$ cat src/rtl/cpu_types_pkg.sv
// rtl/cpu_types_pkg.sv - shared CPU word types
package cpu_types_pkg;
  typedef logic [31:0] word_t;
  localparam int WBYTES = 4;
endpackage

$ cat src/rtl/cache_control_if.sv
// rtl/cache_control_if.sv - per-CPU instruction read channel to the memory controller
interface cache_control_if #(parameter int CPUS = 1);
  import cpu_types_pkg::*;
  logic [CPUS-1:0] iREN;
  logic [CPUS-1:0] iwait;
  word_t           iaddr [CPUS];
  word_t           iload [CPUS];

  modport caches (output iREN, output iaddr, input iwait, input iload);
endinterface

$ cat src/rtl/datapath_cache_if.sv
// rtl/datapath_cache_if.sv - fetch port between datapath and instruction cache
interface datapath_cache_if;
  import cpu_types_pkg::*;
  logic  imemREN;
  word_t imemaddr;
  logic  ihit;
  word_t imemload;

  modport cache (input imemREN, input imemaddr, output ihit, output imemload);
endinterface

$ cat src/rtl/icache_lru.sv
// rtl/icache_lru.sv - true-LRU age tracking per set
module icache_lru #(
  parameter int SETS = 8,
  parameter int WAYS = 2,
  localparam int IDXW = (SETS > 1) ? $clog2(SETS) : 1,
  localparam int WAYW = (WAYS > 1) ? $clog2(WAYS) : 1
) (
  input  logic            CLK,
  input  logic            nRST,
  input  logic [IDXW-1:0] i_set,
  input  logic            i_touch,
  input  logic [WAYW-1:0] i_way,
  output logic [WAYW-1:0] o_lru_way
);

  generate
    if (WAYS == 1) begin : g_one
      logic w_unused;
      assign w_unused  = &{1'b0, CLK, nRST, i_set, i_touch, i_way};
      assign o_lru_way = '0;
    end else begin : g_lru
      logic [WAYW-1:0] r_age [SETS][WAYS];
      logic [WAYW-1:0] w_best;

      // Equal ages (only possible after reset) count as younger, so order emerges from all-zero.
      always_ff @(posedge CLK or negedge nRST) begin
        if (!nRST) begin
          for (int s = 0; s < SETS; s++)
            for (int w = 0; w < WAYS; w++)
              r_age[s][w] <= '0;
        end else if (i_touch) begin
          for (int w = 0; w < WAYS; w++) begin
            if (WAYW'(w) == i_way)
              r_age[i_set][w] <= '0;
            else if (r_age[i_set][w] <= r_age[i_set][i_way])
              r_age[i_set][w] <= r_age[i_set][w] + 1'b1;
          end
        end
      end

      always_comb begin
        o_lru_way = '0;
        w_best    = '0;
        for (int w = 0; w < WAYS; w++) begin
          if (r_age[i_set][w] > w_best) begin
            w_best    = r_age[i_set][w];
            o_lru_way = WAYW'(w);
          end
        end
      end
    end
  endgenerate

endmodule

$ cat src/rtl/icache_assoc.sv
// rtl/icache_assoc.sv - set-associative instruction cache with true-LRU and multi-word fills
module icache_assoc
  import cpu_types_pkg::*;
#(
  parameter int SETS     = 8,
  parameter int WAYS     = 2,
  parameter int BLKWORDS = 2,
  parameter int CPUID    = 0
) (
  input logic               CLK,
  input logic               nRST,
  datapath_cache_if.cache   dcif,
  cache_control_if.caches   ccif
);

  localparam int OFF  = $clog2(BLKWORDS);
  localparam int IDX  = $clog2(SETS);
  localparam int TAGW = 32 - 2 - OFF - IDX;
  localparam int OFFW = (OFF > 0) ? OFF : 1;
  localparam int IDXW = (IDX > 0) ? IDX : 1;
  localparam int WAYW = (WAYS > 1) ? $clog2(WAYS) : 1;
  localparam word_t BLKMASK = word_t'(BLKWORDS * WBYTES - 1);

  typedef enum logic {IDLE, FILL} icache_state_t;

  icache_state_t   r_state, w_next;
  logic            r_valid [SETS][WAYS];
  logic [TAGW-1:0] r_tag   [SETS][WAYS];
  word_t           r_data  [SETS][WAYS][BLKWORDS];
  logic [OFFW-1:0] r_k;
  word_t           r_base;
  logic [IDXW-1:0] r_fidx;
  logic [TAGW-1:0] r_ftag;
  logic [WAYW-1:0] r_victim;

  logic [29:0]     w_word;
  logic [OFFW-1:0] w_off;
  logic [IDXW-1:0] w_idx;
  logic [TAGW-1:0] w_tag;
  logic            w_hit_any, w_inv_any, w_hit, w_ren, w_last, w_xfer, w_unused;
  logic [WAYW-1:0] w_hit_way, w_inv_way, w_lru_way, w_victim;
  logic [IDXW-1:0] w_lru_set;
  word_t           w_iaddr;

  assign w_word   = dcif.imemaddr[31:2];
  assign w_tag    = w_word[29:OFF+IDX];
  assign w_unused = &{1'b0, dcif.imemaddr[1:0]};

  generate
    if (OFF > 0) begin : g_off
      assign w_off = w_word[OFF-1:0];
    end else begin : g_no_off
      assign w_off = '0;
    end
    if (IDX > 0) begin : g_idx
      assign w_idx = w_word[OFF+IDX-1:OFF];
    end else begin : g_no_idx
      assign w_idx = '0;
    end
  endgenerate

  // Descending scan so the lowest-index match / invalid way wins.
  always_comb begin
    w_hit_any = 1'b0;
    w_hit_way = '0;
    w_inv_any = 1'b0;
    w_inv_way = '0;
    for (int w = WAYS - 1; w >= 0; w--) begin
      if (r_valid[w_idx][w] && (r_tag[w_idx][w] == w_tag)) begin
        w_hit_any = 1'b1;
        w_hit_way = WAYW'(w);
      end
      if (!r_valid[w_idx][w]) begin
        w_inv_any = 1'b1;
        w_inv_way = WAYW'(w);
      end
    end
  end

  assign w_victim = w_inv_any ? w_inv_way : w_lru_way;
  assign w_last   = (r_k == OFFW'(BLKWORDS - 1));
  assign w_xfer   = (r_state == FILL) && !ccif.iwait[CPUID];

  always_comb begin
    w_next  = r_state;
    w_ren   = 1'b0;
    w_iaddr = '0;
    w_hit   = 1'b0;
    case (r_state)
      IDLE: begin
        w_hit = dcif.imemREN && w_hit_any;
        if (dcif.imemREN && !w_hit_any) w_next = FILL;
      end
      FILL: begin
        w_ren   = 1'b1;
        w_iaddr = r_base | (word_t'(r_k) << 2);
        if (!ccif.iwait[CPUID] && w_last) w_next = IDLE;
      end
      default: w_next = IDLE;
    endcase
  end

  always_ff @(posedge CLK or negedge nRST) begin
    if (!nRST) begin
      r_state  <= IDLE;
      r_k      <= '0;
      r_base   <= '0;
      r_fidx   <= '0;
      r_ftag   <= '0;
      r_victim <= '0;
      for (int s = 0; s < SETS; s++)
        for (int w = 0; w < WAYS; w++)
          r_valid[s][w] <= 1'b0;
    end else begin
      r_state <= w_next;
      if (r_state == IDLE && w_next == FILL) begin
        r_base   <= dcif.imemaddr & ~BLKMASK;
        r_fidx   <= w_idx;
        r_ftag   <= w_tag;
        r_victim <= w_victim;
        r_k      <= '0;
      end
      if (w_xfer) begin
        if (w_last) begin
          r_valid[r_fidx][r_victim] <= 1'b1;
          r_k <= '0;
        end else begin
          r_k <= r_k + 1'b1;
        end
      end
    end
  end

  // Tags are qualified by valid and data by tag, so neither needs reset.
  always_ff @(posedge CLK) begin
    if (w_xfer) begin
      r_data[r_fidx][r_victim][r_k] <= ccif.iload[CPUID];
      if (w_last) r_tag[r_fidx][r_victim] <= r_ftag;
    end
  end

  assign w_lru_set = (r_state == FILL) ? r_fidx : w_idx;

  icache_lru #(.SETS(SETS), .WAYS(WAYS)) u_lru (
    .CLK       (CLK),
    .nRST      (nRST),
    .i_set     (w_lru_set),
    .i_touch   (w_hit || (w_xfer && w_last)),
    .i_way     ((r_state == FILL) ? r_victim : w_hit_way),
    .o_lru_way (w_lru_way)
  );

  assign dcif.ihit        = w_hit;
  assign dcif.imemload    = w_hit ? r_data[w_idx][w_hit_way][w_off] : '0;
  assign ccif.iREN[CPUID] = w_ren;
  assign ccif.iaddr[CPUID] = w_iaddr;

endmodule

$ cat src/flat_wrapper.sv
// flat-port wrapper written by rule: the top's interface ports become plain ports
module icache_assoc_flat import cpu_types_pkg::*;
#(
  parameter int SETS     = 8,
  parameter int WAYS     = 2,
  parameter int BLKWORDS = 2,
  parameter int CPUID    = 0
)
  (CLK, nRST, dcif_imemREN, dcif_imemaddr, dcif_ihit, dcif_imemload, ccif_iREN, ccif_iaddr, ccif_iwait, ccif_iload);
  datapath_cache_if dcif_i ();
  cache_control_if #(.CPUS(1)) ccif_i ();
  input logic CLK;
  input logic nRST;
  input wire logic [$bits(dcif_i.imemREN)-1:0] dcif_imemREN;
  input wire logic [$bits(dcif_i.imemaddr)-1:0] dcif_imemaddr;
  output wire logic [$bits(dcif_i.ihit)-1:0] dcif_ihit;
  output wire logic [$bits(dcif_i.imemload)-1:0] dcif_imemload;
  output wire logic [$bits(ccif_i.iREN)-1:0] ccif_iREN;
  output wire logic [$bits(ccif_i.iaddr)-1:0] ccif_iaddr;
  input wire logic [$bits(ccif_i.iwait)-1:0] ccif_iwait;
  input wire logic [$bits(ccif_i.iload)-1:0] ccif_iload;
  assign dcif_i.imemREN = dcif_imemREN;
  assign dcif_i.imemaddr = dcif_imemaddr;
  assign dcif_ihit = dcif_i.ihit;
  assign dcif_imemload = dcif_i.imemload;
  assign ccif_iREN = ccif_i.iREN;
  assign ccif_iaddr = {>>{ccif_i.iaddr}};
  assign ccif_i.iwait = ccif_iwait;
  assign ccif_i.iload = {>>{ccif_iload}};
  icache_assoc #(.SETS(SETS), .WAYS(WAYS), .BLKWORDS(BLKWORDS), .CPUID(CPUID)) u_core (.CLK(CLK), .nRST(nRST), .dcif(dcif_i), .ccif(ccif_i));
endmodule
$ cat config.mk
export PLATFORM = ihp-sg13g2
export DESIGN_NAME = icache_assoc_flat
export DESIGN_NICKNAME = d
export VERILOG_FILES = /design/src/rtl/cpu_types_pkg.sv /design/src/rtl/cache_control_if.sv /design/src/rtl/datapath_cache_if.sv /design/src/rtl/icache_lru.sv /design/src/rtl/icache_assoc.sv /design/src/flat_wrapper.sv
export SDC_FILE = /design/constraint.sdc
export NUM_CORES = 1
export LEC_CHECK = 0
export BUFFER_PORTS_ARGS = -buffer_cell sg13g2_buf_2
export CAP_MARGIN = 15
export CORE_ASPECT_RATIO = 0.6
export CORE_MARGIN = 20
export CORE_UTILIZATION = 35
export CTS_BUF_LIST = sg13g2_buf_8
export DETAILED_ROUTE_END_ITERATION = 7
export GPL_ROUTABILITY_DRIVEN = 0
export PLACE_DENSITY = 0.56
export SLEW_MARGIN = 20
export SYNTH_ARGS = -nofsm -noshare
export SYNTH_HDL_FRONTEND = slang
export SYNTH_SLANG_ARGS = --single-unit
$ cat constraint.sdc
create_clock -name CLK -period 8.4 [get_ports CLK]
set_input_delay 2.1 -clock CLK [delete_from_list [all_inputs] [get_ports CLK]]
set_output_delay 2.1 -clock CLK [all_outputs]
set_load 0.02 [all_outputs]
---- Yosys cells after proc, flatten, opt, wreduce, memory -nomap -nowiden ----
Memory sizes are Yosys's and may differ from the RTL's.
Index checks and enable logic that the tools add are counted.
word-level totals
  register bits ........................... 93
  bits in writable memories ............... 1,440
  input port bits ......................... 68
  output and inout port bits .............. 66
  logic and storage cells ................. 155
  memories kept ........................... 2
memory list
  name           words  width  rd ports  clocked after memory_dff  write ports  line                RTL
  u_core.r_data  8      128    1         0                         1            icache_assoc.sv:29  word_t r_data [SETS][WAYS][BLKWORDS];
  u_core.r_tag   8      52     1         0                         1            icache_assoc.sv:28  logic [TAGW-1:0] r_tag [SETS][WAYS];
cells by class
  add/subtract/negate cells ............... 3
  $lt $le $gt $ge ......................... 16
  equal/unequal tests ..................... 2
  multiplexer cells ....................... 62
  bitwise operators ....................... 15
  reduce and logical (&&, ||, !) cells .... 17
operator list
  cell                count
  $mux 64             4
  $mux 32             6
  $mux 128            1
  $mux 16             5
  $demux 64 s1        1
  $eq 26x26->1        2
  $mux 52             1
  $and 16x16->16      2
  $bwmux 16           2
  $demux 32 s1        1
  $not 16->16         2
  $or 32x3->32        1
  $demux 26 s1        1
  $mux 26             1
  $mux 1              25
  $demux 2 s3         3
  $or 16x16->16       1
  $bmux 2 s3          2
  $ge 4x4->1 const B  3
  $logic_and 1x1->1   12
  $mux 2              6
  $not 3->4           3
  $ge 2x2->1 const B  5
  $not 1->2           5
  14 further kinds    20

---- Logic depth before layout (Yosys ltp) ----
  depth in word-level cells ............... 19
  depth in mapped cells ................... 18

---- Modules after synthesis ----
From an unflattened synthesis, not the netlist that was laid out.
unflattened totals
  cell total of the unflattened synthesis .. 4,370
  area total of the unflattened synthesis .. 127,109.5 µm²
by module, submodules not included
  module        times used  cells each  area an instance (µm²)
  icache_assoc  1           4,240       125,086.6
  icache_lru    1           130         2,023.0

---- Least setup slack after synthesis ----
OpenSTA, ideal clock, no wires.
  path kind ............................... input to output
  from .................................... in dcif_imemaddr[5]
  to ...................................... out dcif_imemload[10]
  data arrival time ....................... 3.802 ns
  slack ................................... 2.498 ns
  stages .................................. 17
  buffers on the path ..................... 6
  cells stage by stage .................... buf_16 -> buf_16 -> buf_16 -> mux4_1 -> mux2_2 -> xnor2_1 -> nand4_1 -> nor4_2 -> a22oi_1 -> or2_1 -> buf_4 -> inv_2 -> and2_1 -> buf_8 -> buf_8 -> a22oi_1 -> inv_1
RTL lines
  what                                                  line                 RTL
  start, declared                                       flat_wrapper.sv:15   input wire logic [$bits(dcif_i.imemaddr)-1:0] dcif_imemaddr;
  branches (longest 6 deep; another with $mem_v2 8x52)  n/a
  $mux 1 (*)                                            icache_assoc.sv:69   if (r_valid[w_idx][w] && (r_tag[w_idx][w] == w_tag)) begin
  $logic_and 1x1->1 (*)                                 icache_assoc.sv:91   w_hit = dcif.imemREN && w_hit_any;
  $mux 1 (*)                                            icache_assoc.sv:89   case (r_state)
  net dcif_ihit                                         flat_wrapper.sv:16   output wire logic [$bits(dcif_i.ihit)-1:0] dcif_ihit;
  $mux 32 (*)                                           icache_assoc.sv:154  assign dcif.imemload = w_hit ? r_data[w_idx][w_hit_way][w_off] : '0;
  end, declared                                         flat_wrapper.sv:17   output wire logic [$bits(dcif_i.imemload)-1:0] dcif_imemload;
Mark *: on every way through the listed nets, which the timed path passes. The select of a mux whose other input is x is not followed.

---- Final worst setup path ----
  from .................................... in dcif_imemaddr[5]
  to ...................................... out dcif_imemload[30]
between the ends
  word-level cells in the longest chain between the ends .. 15
ends and longest elaborated chain
  what                                                   line
  branches (longest 14 deep; another with $mem_v2 8x52)  n/a
  $mux 32 (*)                                            icache_assoc.sv:154
Every way passes the cells marked *. The select of a mux whose other input is x is not followed.

==> results.sh <==
export IMPL_status="finished, final reports clean"
export IMPL_grt_max_degree=9
export IMPL_synth_flop_cell="dfrbpq_1"
export IMPL_synth_distinct_cells=34
export IMPL_routedLengthmetal2_mm=118
export IMPL_io_pins=134
export IMPL_drt_pass1_iterations=4
export IMPL_drtAntennaViolNets=0
export IMPL_critPathKind="in2out"
export IMPL_die_area_um2=412000
export IMPL_row_count=122
export IMPL_min_path_type="reg2reg"
export IMPL_dp_hpwl_mm=184
export IMPL_timing_final_crit_share_pct=92.9
export IMPL_dr_first_iter_drc_count=1152
export IMPL_grt_overflow=0
export IMPL_clk_path_buf_depth=4
export IMPL_holdCritStartpoint="u_core.u_lru.g_lru.r_age[10]"
export IMPL_worst_pin_slew_ps=956
export IMPL_placed_cell_area_um2=137000
export IMPL_synth_most_common_cell="mux2_1"
export IMPL_postCtsSetupBuffers=0
export IMPL_clock_latency_ps=460
export IMPL_end_kind="output pin"
export IMPL_n_tap_cell=0
export IMPL_p_leak_nw=14200
export IMPL_vias=37765
export IMPL_period_needed_ps=7800
export IMPL_fin_setup_tns_ps=0
export IMPL_grt_pass1_wl_mm=360
export IMPL_r2r_setup_slack_ps=5370
export IMPL_ir_drop_uv=2190
export IMPL_final_nets=6311
export IMPL_synth_top_area_cell="dfrbpq_1"
export IMPL_io_buffers=129
export IMPL_synth_area_um2=126000
export IMPL_wl_metal3_mm=130
export IMPL_synth_cells=4359
export IMPL_clk_pin_slew_ps=30
export IMPL_ys_ff_latch=1504
export IMPL_synth_seq_area_share_pct=58.4
export IMPL_maxSlewHeadroom_pct=61.9
export IMPL_cp_startpoint="dcif_imemaddr[5]"
export IMPL_start_kind="primary input"
export IMPL_netlist_area_leader_share_pct=58.4
export IMPL_power_density_nw_per_um2=154
export IMPL_synth_area_per_cell_um2=29.0
export IMPL_drv_slew=0
export IMPL_drc=0
export IMPL_antenna_found_initial=1
export IMPL_die_h_um=505
export IMPL_htreeDepth=5
export IMPL_yosys_warnings=1
export IMPL_stdcell_area_um2=143000
export IMPL_ctsHoldBuffers=0
export IMPL_cts_root_buf="buf_8"
export IMPL_max_freq_mhz=128
export IMPL_vias_per_cell=6.05
export IMPL_worstReg2RegEnd="u_core.r_ftag[20]"
export IMPL_coreArea_um2=357000
export IMPL_netlist_top_cells_count="mux2_1 (1585), dfrbpq_1 (1504), mux4_1 (407)"
export IMPL_drive_above_1_share_pct=6.47
export IMPL_netlist_top_cells_area="dfrbpq_1 (58%), mux2_1 (23%), mux4_1 (12%)"
export IMPL_r2r_cells=10
export IMPL_numCtsBuffers=229
export IMPL_post_drt_wl_per_cell_um=39.9
export IMPL_routed_wl_metal4_mm=1.04
export IMPL_area_growth_pct=13.3
export IMPL_die_x_um=815
export IMPL_drt_total_wl_mm=249
export IMPL_finalHoldViolations=0
export IMPL_finalSetupViolCount=0
export IMPL_grt_pass1_vias=43183
export IMPL_critical_path_arrival_ps=5700
export IMPL_timing_rr_start="u_core.r_tag[1][25]"
export IMPL_cp_endpoint="dcif_imemload[30]"
export IMPL_cts_tree="built"
export IMPL_start_util_pct=35.3
export IMPL_fin_skew_ps=15.3
export IMPL_cp_required_ps=6300
export IMPL_grt_use_total_pct=7.58
export IMPL_cts_repair_resized=0
export IMPL_rsz0062_at_grt="no"
export IMPL_cts_sinks=1504
export IMPL_drv_cap=0
export IMPL_cp_max_fo=8
export IMPL_drv_fanout=0
-- cell usage in the layout, fill, tap and decap left out, drive strengths merged --
cell       synthesis  layout
mux2            1586    1586
dfrbpq          1504    1504
tiehi              1    1440
buf              516     962
mux4             407     407
xnor2             52      52
inv               44      44
a22oi             41      41
and2              39      39
nor2              37      37
nand2             27      27
o21ai             24      24
or2               20      20
nand4             13      13
a21o              11      11
a21oi              9       9
nand3              7       7
nand2b             7       7
nor3               4       4
nor4               3       3
nor2b              2       2
and3               2       2
tielo              1       2
antennanp          0       1
nand3b             1       1
a221oi             1       1
-- worst min path at each step --
stage | endpoint | slack (ps) | depth (start not counted)
after global placement | u_core.u_lru.g_lru.r_age[12] | 280 | 2
after global routing | u_core.r_valid[15] | 320 | 1
after CTS | u_core.u_lru.g_lru.r_age[10] | 310 | 2
final | u_core.u_lru.g_lru.r_age[10] | 300 | 2
after detailed placement | u_core.u_lru.g_lru.r_age[10] | 300 | 2
after floorplan | u_core.u_lru.g_lru.r_age[0] | 270 | 2
-- worst max-delay path: stages --
cell and delay, ps:
buf_2 180, buf_4 200, buf_2 180, buf_2 250, mux4_1 300, mux2_1 170, xnor2_1 150, nand4_1 250
nor4_2 210, nand3_1 640, buf_8 250, buf_1 200, mux4_1 230, a22oi_1 80, inv_1 140, buf_2 140
-- layout make-up --
cell class                 instances  area, µm²
multi-input combinational       2293      47400
tie                             1442      10500
sequential                      1504      73700
antenna                            1       5.44
timing repair buffer             729       5680
clock buffer                     233       5500
inverter                          44        241
fill                           20681     214000
-- through the flow --
step	setup slack [ps]	total power, mW	utilization [%]	cells	hold WS, ps
detailed placement	429	18.2	38.5	6012	297
CTS	426	22.0	40.0	6245	307
floorplan	2500	17.1	-	5799	270
global route	238	22.8	40.0	6245	320
finish	598	22.0	40.0	6246	305
global placement	407	18.1	38.5	6012	282
-- logic make-up after synthesis --
logic type / after synthesis / share of synthesized area, %
AO/OA/AOI/OAI: 86 / 0.712
flip-flops: 1504 / 58.4
buffers and inverters: 560 / 4.07
AND/OR/NAND/NOR: 162 / 1.14
XOR/XNOR: 52 / 0.598
other: 2 / 0.0115
multiplexers: 1993 / 35.1
-- flip-flops by register name, indices dropped and copies added (netlist names) --
register / flops
u_core.r_tag: 416
u_core.r_ftag: 25
u_core.r_base: 2
u_core.r_valid: 16
u_core.r_k: 1
u_core.r_victim: 1
u_core.r_data: 1024
u_core.r_fidx: 2
u_core.r_state: 1
u_core.u_lru.g_lru.r_age: 16
-- metal layers --
metal / global-route usage, % / part of all wire, % / up-vias
Metal1: - / - / 19940
Metal2: 15.7 / 47 / 17721
Metal3: 14.6 / 52 / 102
Metal4: 0.0128 / 0.42 / 2
Metal5: 0.00646 / 0.021 / -
-- power breakdown --
part / total (mW) / switching, mW / internal (mW)
registers: 14.3 / 0.935 / 13.4
clock network: 3.91 / 1.85 / 2.05
logic: 3.74 / 1.40 / 2.34
Power figures use the tool's default switching activity.
